`config.mk`:
```
export PLATFORM = ihp-sg13g2
export DESIGN_NAME = i2s_rx
export DESIGN_NICKNAME = d
export VERILOG_FILES = /design/src/rtl/i2s_rx.sv
export SDC_FILE = /design/constraint.sdc
export NUM_CORES = 1
export LEC_CHECK = 0
export BUFFER_PORTS_ARGS = -buffer_cell sg13g2_buf_2
export CAP_MARGIN = 30
export CORE_MARGIN = 20
export CORE_UTILIZATION = 45
export CTS_BUF_LIST = sg13g2_buf_4 sg13g2_buf_8
export DETAILED_ROUTE_END_ITERATION = 10
export HOLD_SLACK_MARGIN = 0.15
export PLACE_DENSITY = 0.67
export REMOVE_ABC_BUFFERS = 1
export SKIP_CTS_REPAIR_TIMING = 1
export SLEW_MARGIN = 10
export SYNTH_ARGS = -nofsm -noshare
export SYNTH_HDL_FRONTEND = slang
export SYNTH_SLANG_ARGS = --single-unit
```
`constraint.sdc`:
```
create_clock -name clk_i2s -period 1.2 [get_ports clk_i2s]
set_input_delay 0.18 -clock clk_i2s [delete_from_list [all_inputs] [get_ports clk_i2s]]
set_output_delay 0.18 -clock clk_i2s [all_outputs]
set_load 0.02 [all_outputs]
```
`src/rtl/i2s_rx.sv`:
```
// I2S master receiver: generates MCLK/SCLK/LRCLK (RATIO 256) and deserialises stereo samples onto a valid/ready port.
// Optional sticky overrun flag enabled by defining I2S_RX_OVERRUN_EN; otherwise overrun is tied low.
module i2s_rx #(
    parameter int DATA_WIDTH = 24,
    parameter int RATIO      = 256
) (
    input  logic                  clk_i2s,
    input  logic                  reset_n,
    output logic                  rx_mclk,
    output logic                  rx_sclk,
    output logic                  rx_lrclk,
    input  logic                  rx_data,
    output logic [DATA_WIDTH-1:0] left_sample,
    output logic [DATA_WIDTH-1:0] right_sample,
    output logic                  sample_valid,
    input  logic                  sample_ready,
    output logic                  overrun,
    input  logic                  overrun_clr
);

    localparam int CTR_W  = $clog2(RATIO);
    localparam int SLOT_W = CTR_W - 3;
    localparam logic [CTR_W-1:0]  LEFT_LSB_CTR  = CTR_W'(4 * DATA_WIDTH + 1);
    localparam logic [CTR_W-1:0]  RIGHT_LSB_CTR = CTR_W'(RATIO / 2 + 4 * DATA_WIDTH + 1);
    localparam logic [SLOT_W-1:0] SLOT_LAST     = SLOT_W'(DATA_WIDTH);

    logic [CTR_W-1:0]      ctr_q, ctr_d;
    logic [DATA_WIDTH-1:0] shift_q, shift_d;
    logic [DATA_WIDTH-1:0] stage_q, stage_d;
    logic [DATA_WIDTH-1:0] left_q, left_d;
    logic [DATA_WIDTH-1:0] right_q, right_d;
    logic                  valid_q, valid_d;
    logic [DATA_WIDTH:0]   shift_ext_s;
    logic [SLOT_W-1:0]     slot_s;
    logic                  shift_en_s;
    logic                  publish_s;
    logic                  transfer_s;

    assign rx_mclk      = clk_i2s;
    assign rx_sclk      = ctr_q[1];
    assign rx_lrclk     = ctr_q[CTR_W-1];
    assign left_sample  = left_q;
    assign right_sample = right_q;
    assign sample_valid = valid_q;

    assign slot_s      = ctr_q[CTR_W-2:2];
    assign shift_ext_s = {shift_q, rx_data};
    assign publish_s   = (ctr_q == RIGHT_LSB_CTR);
    assign transfer_s  = valid_q && sample_ready;

    // Next-state logic: counter, deserialiser, staging and output frame.
    always_comb begin
        ctr_d      = ctr_q + CTR_W'(1);
        shift_d    = shift_q;
        stage_d    = stage_q;
        left_d     = left_q;
        right_d    = right_q;
        valid_d    = valid_q;
        // Slot 0 is the I2S one-bit delay; data bits sit in slots 1..DATA_WIDTH.
        shift_en_s = (ctr_q[1:0] == 2'b01) && (slot_s != {SLOT_W{1'b0}}) && (slot_s <= SLOT_LAST);
        if (shift_en_s) begin
            shift_d = shift_ext_s[DATA_WIDTH-1:0];
        end else begin
            shift_d = shift_q;
        end
        if (ctr_q == LEFT_LSB_CTR) begin
            stage_d = shift_ext_s[DATA_WIDTH-1:0];
        end else begin
            stage_d = stage_q;
        end
        if (publish_s) begin
            left_d  = stage_q;
            right_d = shift_ext_s[DATA_WIDTH-1:0];
            valid_d = 1'b1;
        end else if (transfer_s) begin
            valid_d = 1'b0;
        end else begin
            valid_d = valid_q;
        end
    end

    // State registers.
    always_ff @(posedge clk_i2s or negedge reset_n) begin
        if (!reset_n) begin
            ctr_q   <= {CTR_W{1'b0}};
            shift_q <= {DATA_WIDTH{1'b0}};
            stage_q <= {DATA_WIDTH{1'b0}};
            left_q  <= {DATA_WIDTH{1'b0}};
            right_q <= {DATA_WIDTH{1'b0}};
            valid_q <= 1'b0;
        end else begin
            ctr_q   <= ctr_d;
            shift_q <= shift_d;
            stage_q <= stage_d;
            left_q  <= left_d;
            right_q <= right_d;
            valid_q <= valid_d;
        end
    end

`ifdef I2S_RX_OVERRUN_EN
    logic ovr_q, ovr_d;

    // A publish onto an unread frame sets the flag; setting beats clearing.
    always_comb begin
        ovr_d = ovr_q;
        if (publish_s && valid_q && !sample_ready) begin
            ovr_d = 1'b1;
        end else if (overrun_clr) begin
            ovr_d = 1'b0;
        end else begin
            ovr_d = ovr_q;
        end
    end

    // Sticky overrun register.
    always_ff @(posedge clk_i2s or negedge reset_n) begin
        if (!reset_n) begin
            ovr_q <= 1'b0;
        end else begin
            ovr_q <= ovr_d;
        end
    end

    assign overrun = ovr_q;
`else
    logic unused_ovr_clr_s;

    assign unused_ovr_clr_s = overrun_clr;
    assign overrun          = 1'b0;
`endif

endmodule

```
# Word-level counts from Yosys, hierarchy flattened
# Cells that the tools add are included.
# totals
wordCells	18
reg_bits	104
inputBits	5
# classes
n_mux	2
eq_ne	3
addsub	1
order_cmp	1
reduce_logical	5
# op_table
cell	n
8-bit by 1-bit adder with 8-bit output (second input constant)	1
8-bit by 7-bit equality test with 1-bit output (second input constant)	1
8-bit equality test (second input constant)	1
5-bit less-or-equal comparator (second input constant)	1
5-bit nonzero test	1
1-bit logical AND	3
2-bit by 1-bit equality test with 1-bit output (second input constant)	1
1-bit two-way mux	2
2-bit nonzero test	1

# Longest topological paths before layout
# Gate-level depths: netlist (run 1).
# logic_depth
word_depth	3
ltp_mapped	6

==> results of run 1 <==
-- worst min-delay path by stage --
stage / start / end / slack (ns) / depth (start not counted)
floorplan: clk_i2s / rx_mclk / 0.18 / 0
global placement: clk_i2s / rx_mclk / 0.26 / 1
detailed placement: clk_i2s / rx_mclk / 0.26 / 1
CTS: sample_ready / sample_valid / -0.12 / 2
global route: sample_ready / sample_valid / 0.24 / 3
finish: sample_ready / sample_valid / 0.26 / 3
-- metrics by stage --
step | hold slack, ns | std cells | setup slack (ns) | util | area (µm²)
2_1_floorplan | 0.180 | 226 | -1.68 | - | 7120
3_3_place_gp | 0.256 | 319 | 0.0795 | 0.502 | 7990
3_5_place_dp | 0.256 | 319 | 0.0620 | 0.502 | 7990
4_1_cts | -0.119 | 347 | 0.0545 | 0.532 | 8470
5_1_grt | 0.241 | 352 | 0.00659 | 0.537 | 8560
6_report | 0.264 | 352 | 0.104 | 0.537 | 8560
-- power by group through the flow --
stage / combinational [µW] / sequential (µW) / clock, µW
2_1_floorplan: 12.5 / 4740 / 0
3_3_place_gp: 79.8 / 4740 / 40.8
3_5_place_dp: 81.0 / 4740 / 40.8
4_1_cts: 82.0 / 4690 / 2040
5_1_grt: 96.0 / 4690 / 2160
6_report: 85.9 / 4690 / 1980
-- state kept, by name, indices dropped and copies added, names as in the netlist --
name          count
stage_q          24
sample_valid      1
shift_q          23
left_sample      24
right_sample     24
ctr_q             8
-- cells by family (layout without fill, tap and decap cells) --
group | Yosys count | after routing
flip-flops | 104 | 104
other | 1 | 1
multiplexers | 96 | 96
AO/OA/AOI/OAI | 2 | 2
AND/OR/NAND/NOR | 13 | 13
XOR/XNOR | 7 | 7
buffers and inverters | 16 | 129
-- per-layer routing --
layer	GRT usage	vias to the layer above
Metal1	-	1143
Metal5	0	-
Metal3	0.0919	7
Metal2	0.115	926
Metal4	0	0
-- worst reg2reg max path: stages (launching register included) --
cell and delay, ns:
dfrbpq_1 0.22, and2_1 0.14, nand2b_1 0.08, mux2_2 0.18
buf_4 0.17, mux2_1 0.18
-- cell type report --
type	count	area, µm²
multi-input combinational	118	2000
inverter	3	16.3
clock inverter	8	43.5
sequential	104	5090
timing repair buffer	97	954
fill	809	7370
tie	1	7.26
clock buffer	21	445
-- Yosys cell counts --
master    number  area share
buf_16         1      0.0062
mux2_2         5       0.014
nor2_1         1     0.00099
xnor2_1        5      0.0099
buf_4          5      0.0099
xor2_1         2      0.0039
nor2_2         1      0.0015
o21ai_1        2      0.0025
nand2_1        2      0.0020
inv_1          3      0.0022
mux2_1        91        0.22
dfrbpq_1     104        0.69
and2_1         1      0.0012
nand4_1        1      0.0015
nor2b_2        1      0.0017
nand2b_1       1      0.0012
nand3_1        4      0.0049
nor3_2         1      0.0022
buf_1          2      0.0020
buf_8          5       0.016
tielo          1     0.00099
==> flow_metrics.tcl, run 1 <==
set metrics [dict create \
    synth_cells 239 \
    power.total_uw 6760 \
    synth_warnings 1 \
    arrival_ns 1.39 \
    r2r_cells 5 \
    fp.dieW_um 168 \
    wl_metal3_mm 4.86 \
    ir_drop_mv 11.7 \
    cp_top_family "multiplexers" \
    worstSetupStartpointType "register" \
    violations "fanout limit" \
    synth-simple-area-share 0.0172 \
    crit_chain "and2_1 -> nand2b_1 -> mux2_2 -> buf_4 -> mux2_1" \
    post_drt_wl_per_cell_um 28.3 \
    rsz0062_at_grt "no" \
    hold_class "primary input to register" \
    required_ns 1.49 \
    cp.depth 5 \
    grt_pass1_vias 2448 \
    swShare 0.136 \
    synth_compound_area_frac 0.00246 \
    yosysUniqueCellTypes 21 \
    cp-end-kind "register" \
    tapCellCount 0 \
    startpoint "ctr_q[5]" \
    muxShareOfSynthArea 0.238 \
    grt_max_degree 17 \
    p_comb_frac 0.013 \
    gp_congestion 0.491 \
    switchingPower_uw 919 \
    rows 33 \
    num_antenna_cells 0 \
    path_clk_slew_ns 0.04 \
    synth_comb_area_leader "multiplexers" \
    regToRegSetupSlack_ns 0.10 \
    p_clk_frac 0.294 \
    syn_area_mm2 0.00737 \
    drv_fanout 1 \
    final_common_cell "dfrbpq_1" \
    drv_slew 0 \
    coreArea_mm2 0.0159 \
    area_growth_pct 16.2 \
    top_layer "Metal4" \
    viasPerCell 5.90 \
    reg2reg_to "shift_q[4]" \
    ios 58 \
    run_status "complete, but fails checks" \
    vias 2076 \
    crit_type "register to register" \
    tns_ns 0 \
    crit_end "shift_q[4]" \
    clk_latency_ns 0.41 \
    p_int_uw 5840 \
    grt-ovfl-total 0 \
    worst_slew_pin_slew_ns 0.221 \
    slowest_delay_ns 0.22 \
    mostFrequentLayoutCells "dfrbpq_1, mux2_1, buf_2, buf_1, buf_8" \
    grt_first_pass_wirelength_mm 16.2 \
    timing.rr.start "ctr_q[5]" \
    ant_nets 0 \
    track_usage 0.0512 \
    start_util 0.463 \
    synth_area_per_cell_um2 30.8 \
    drive_gt1_frac 0.290 \
    path_max_fanout 8 \
    seq_power_share 0.694 \
    drtPass1Iterations 4 \
    drv_cap 0 \
    wl_mm 9.95 \
    setup_viol 0 \
    hold_viol 0 \
    post-route-period-util 0.913 \
    cts_tree "done" \
    crit_buf_inv 1 \
    route.metal4.wl_um 46 \
    fin_crit_ns 1.10 \
    drtIter0Drc 122 \
    ys_ff_latch 104 \
    power_density_mw_per_mm2 790 \
    cpMaxStageDelayCell "dfrbpq_1" \
    clock.fmax_ghz 0.912 \
    port_buffers 55 \
    skew_ns 0.00487 \
    synth-seq-area-share 0.692 \
    p_leak_uw 0.524 \
    dpl.hpwl_mm 7.30 \
    antenna_found_initial 0 \
    layout.nets 351 \
    die-area_mm2 0.0282 \
    die_y_um 168 \
    synthXorXnorAreaFrac 0.0138 \
    wl_metal2_mm 5.04 \
    slew_headroom 0.912 \
    drc 0 \
]
No activity file was read; power rests on OpenSTA's default activity.
==> run 2, diff against run 1 <==
Settings changed: CELL_PAD_IN_SITES_DETAIL_PLACEMENT from default to 1, CELL_PAD_IN_SITES_GLOBAL_PLACEMENT from default to 1, PLACE_DENSITY 0.67 to 0.83.
==> run 2 against run 1 <==
  * First-iteration DRC count is 48% lower
  * Count of clock-buffer cells in the layout unchanged
  * Largest cell class unchanged
  * Register-to-register slack lost 0.03 ns
  * The flow still finishes with violations (fanout limit)
  * Setup slack got worse by 0.032 ns
  * Sequential cell count did not move
  * Routed wire length grew 10%
  * Core utilization fell by 0.41 points
  * Largest power group unchanged
  * Critical endpoint unchanged
  * Sequential power about the same
  * Non-clock buffer count is 3 lower
  * Via count is 3.0% higher
==> flow_metrics.tcl, run 2 (synthesis results as in run 1) <==
set metrics [dict create \
    swShare 0.137 \
    fin_crit_ns 1.13 \
    drtPass1Iterations 4 \
    drc 0 \
    drtIter0Drc 64 \
    power_density_mw_per_mm2 796 \
    ant_nets 0 \
    path_clk_slew_ns 0.04 \
    final_common_cell "dfrbpq_1" \
    startpoint "ctr_q[5]" \
    num_antenna_cells 0 \
    place_inst 318 \
    final_cell_count_no_fill 349 \
    holdPathEnd "sample_valid" \
    mostFrequentLayoutCells "dfrbpq_1, mux2_1, buf_2, buf_1, buf_8" \
    setup_viol 0 \
    viasPerCell 6.13 \
    cp-end-kind "register" \
    reg2reg_to "shift_q[4]" \
    switchingPower_uw 927 \
    seq_power_share 0.693 \
    rsz0062_at_grt "no" \
    coreArea_mm2 0.0159 \
    tapCellCount 0 \
    hold_viol 0 \
    ios 58 \
    grt_pass1_vias 2495 \
    worstSetupStartpointType "register" \
    r2r_cells 5 \
    grt-ovfl-total 0 \
    p_comb_frac 0.012 \
    grt_max_degree 17 \
    run_status "complete, but fails checks" \
    start_util 0.463 \
    vias 2138 \
    rows 33 \
    ir_drop_mv 6.74 \
    antenna_found_initial 0 \
    layout.nets 348 \
    p_int_uw 5840 \
    die_y_um 168 \
    post-route-period-util 0.940 \
    gp_congestion 0.490 \
    crit_type "register to register" \
    area_growth_pct 15.3 \
    p_leak_uw 0.498 \
    worst_slew_pin_slew_ns 0.220 \
    cts_tree "done" \
    drive_gt1_frac 0.289 \
    post_drt_wl_per_cell_um 31.4 \
    die-area_mm2 0.0282 \
    tns_ns 0 \
    violations "fanout limit" \
    track_usage 0.0551 \
    drv_cap 0 \
    regToRegSetupSlack_ns 0.07 \
    fp.dieW_um 168 \
    grt_first_pass_wirelength_mm 17.4 \
    hold_class "primary input to register" \
    drv_fanout 1 \
    worstHoldStart "sample_ready" \
    dpl.hpwl_mm 7.99 \
    path_max_fanout 8 \
    min_path_cells 3 \
    wl_mm 10.9 \
    p_clk_frac 0.295 \
    drv_slew 0 \
    port_buffers 55 \
    arrival_ns 1.42 \
    skew_ns 0.00400 \
    fillers 897 \
    clk_latency_ns 0.41 \
    timing.rr.start "ctr_q[5]" \
    slew_headroom 0.912 \
    required_ns 1.50 \
    clock.fmax_ghz 0.886 \
]
## run 2: power by group through the flow
stage / Sequential [µW] / Combinational [µW] / Clock [µW]
2_1_floorplan: 4740 / 12.5 / 0
3_3_place_gp: 4740 / 76.6 / 40.8
3_5_place_dp: 4740 / 79.6 / 40.8
4_1_cts: 4690 / 80.8 / 2050
5_1_grt: 4680 / 94.1 / 2160
6_report: 4690 / 84.5 / 1990
## run 2: how the worst max path moves through the flow
stage | to | slack (ns) | cells after the start
floorplan | left_sample[0] | -1.68 | 3
global placement | stage_q[8] | 0.09 | 5
detailed placement | stage_q[11] | 0.07 | 5
CTS | shift_q[4] | 0.05 | 5
global route | shift_q[4] | 0.002 | 5
finish | shift_q[4] | 0.07 | 5
## run 2: final cells by class
class	instances	area, µm²	area share
Tie cell	1	7.26	0.000855
Sequential cell	104	5090	0.600
Timing Repair Buffer	94	889	0.105
Inverter	3	16.3	0.00192
Multi-Input combinational cell	118	2000	0.235
Clock inverter	8	43.5	0.00513
Clock buffer	21	445	0.0523
## run 2: routing by layer
layer | vias up | GRT usage | wire length [µm]
Metal1 | 1137 | - | -
Metal2 | 997 | 0.140 | 6140
Metal3 | 4 | 0.0863 | 4770
Metal4 | 0 | 0 | 35
Metal5 | - | 0 | 0
## run 2: worst max-delay path, stage by stage, from the launching register on
cell,delay [ns]
dfrbpq_1,0.23
and2_1,0.14
nand2b_1,0.09
mux2_2,0.18
buf_2,0.18
mux2_1,0.19
## run 2: stage by stage
stage | worst slack [ns] | total power (µW) | hold slack (ns) | cell area, µm² | utilization
6_report | 0.0717 | 6760 | 0.261 | 8490 | 0.533
3_5_place_dp | 0.0733 | 4860 | 0.256 | 7950 | 0.499
3_3_place_gp | 0.0915 | 4860 | 0.256 | 7950 | 0.499
2_1_floorplan | -1.68 | 4750 | 0.180 | 7120 | -
5_1_grt | 0.00249 | 6940 | 0.253 | 8490 | 0.533
4_1_cts | 0.0543 | 6820 | -0.119 | 8430 | 0.529
==> run 3, diff against run 2 <==
Settings changed: CORE_MARGIN 20 to default.
==> run 3 against run 2 <==
  * The flow still finishes with violations (fanout limit)
  * Clock skew grew 0.00090 ns
  * Setup slack lost 0.0035 ns
  * Core utilization grew 0.14 points
  * Power grew 0.12%
  * Count of clock-buffer cells in the layout is the same
  * Combinational power grew 2%
  * Sequential cell count is the same
  * Routed wire length shrank 2.3%
  * Fmax shrank 0.31%
  * Design area grew 0.26%
  * Highest routed layer unchanged
==> flow_metrics.tcl, run 3 (synthesis results as in run 1) <==
set metrics [dict create \
    place_inst 317 \
    skew_ns 0.00490 \
    dpl.hpwl_mm 7.71 \
    post-route-period-util 0.943 \
    ios 58 \
    reg2reg_to "stage_q[21]" \
    hold_viol 0 \
    timing.rr.start "ctr_q[2]" \
    final_cell_count_no_fill 351 \
    port_buffers 55 \
    min_path_cells 3 \
    cp-end-kind "register" \
    wl_mm 10.7 \
    mostFrequentLayoutCells "dfrbpq_1, mux2_1, buf_2, buf_1, buf_8" \
    violations "fanout limit" \
    ir_drop_mv 6.07 \
    top_usage_layer "Metal2" \
    cts_tree "done" \
    regToRegSetupSlack_ns 0.07 \
    rsz0062_at_grt "yes" \
    track_usage 0.0588 \
    ant_nets 0 \
    gp_congestion 0.485 \
    required_ns 1.50 \
    drv_cap 0 \
    drtIter0Drc 60 \
    clk_latency_ns 0.41 \
    arrival_ns 1.43 \
    area_growth_pct 15.6 \
    drv_fanout 1 \
    setup_viol 0 \
    rows 33 \
    worstHoldStart "sample_ready" \
    num_antenna_cells 0 \
    grt_pass1_vias 2440 \
    grt_first_pass_wirelength_mm 17.1 \
    post_drt_wl_per_cell_um 30.5 \
    die_y_um 163 \
    start_util 0.463 \
    drtPass1Iterations 4 \
    hold_class "primary input to register" \
    p_leak_uw 0.496 \
    vias 2090 \
    crit_type "register to register" \
    whs_ns 0.259 \
    drc 0 \
    grtUsagemetal2 0.147 \
    fp.dieW_um 163 \
    use_metal3 0.0940 \
    drive_gt1_frac 0.293 \
    drv_slew 0 \
    tapCellCount 0 \
    r2r_cells 5 \
    die-area_mm2 0.0266 \
    power.total_uw 6770 \
    worst_slew_pin_slew_ns 0.219 \
    worstSetupStartpointType "register" \
    path_max_fanout 5 \
    run_status "complete, but fails checks" \
    grt-ovfl-total 0 \
    grt_util_metal4 0 \
    antenna_found_initial 0 \
    holdPathEnd "sample_valid" \
    clock.fmax_ghz 0.884 \
    viasPerCell 5.95 \
    grt_max_degree 17 \
    slew_headroom 0.913 \
    power_density_mw_per_mm2 795 \
    layout.nets 350 \
    coreArea_mm2 0.0159 \
    final_common_cell "dfrbpq_1" \
    path_clk_slew_ns 0.04 \
    fin_crit_ns 1.13 \
]
[run 3: critical path: stages (launching register included)]
cell	delay (ns)
dfrbpq_1	0.21
nor3_2	0.16
nand3_1	0.15
nor2_2	0.15
buf_2	0.16
mux2_2	0.19
[run 3: worst max path at each step]
stage	start	end	slack (ns)	depth (start not counted)
finish	ctr_q[2]	stage_q[21]	0.07	5
global route	ctr_q[2]	stage_q[16]	-0.009	5
CTS	ctr_q[2]	stage_q[17]	-0.02	5
detailed placement	ctr_q[2]	stage_q[17]	0.008	5
global placement	ctr_q[2]	stage_q[13]	0.06	5
floorplan	ctr_q[0]	left_sample[0]	-1.68	3
[run 3: report_power, final]
part	switching (µW)	internal, µW
Sequential	15.3	4670
Clock	864	1130
Combinational	53.4	32.4
Total	933	5840
[run 3: routing by layer]
layer / wire length [µm] / share of wire / up-vias
Metal1: - / - / 1139
Metal2: 5950 / 0.56 / 941
Metal3: 4700 / 0.44 / 10
Metal4: 42 / 0.0039 / 0
Metal5: 0 / 0 / -
[run 3: layout make-up]
type	count	area, µm²
Clock inverter	8	43.5
Clock buffer	21	445
Tie cell	1	7.26
Inverter	3	16.3
Multi-Input combinational cell	118	2000
Fill cell	902	7410
Timing Repair Buffer	96	909
Sequential cell	104	5090
[run 3: stage by stage]
stage	setup slack (ns)	area (µm²)	TNS (ns)	util
floorplan	-1.68	7120	-82.84	-
global placement	0.0614	7940	0	0.499
detailed placement	0.00810	7940	0	0.499
CTS	-0.0173	8420	-0.0872	0.529
global route	-0.00934	8510	-0.0362	0.535
finish	0.0682	8510	0	0.535
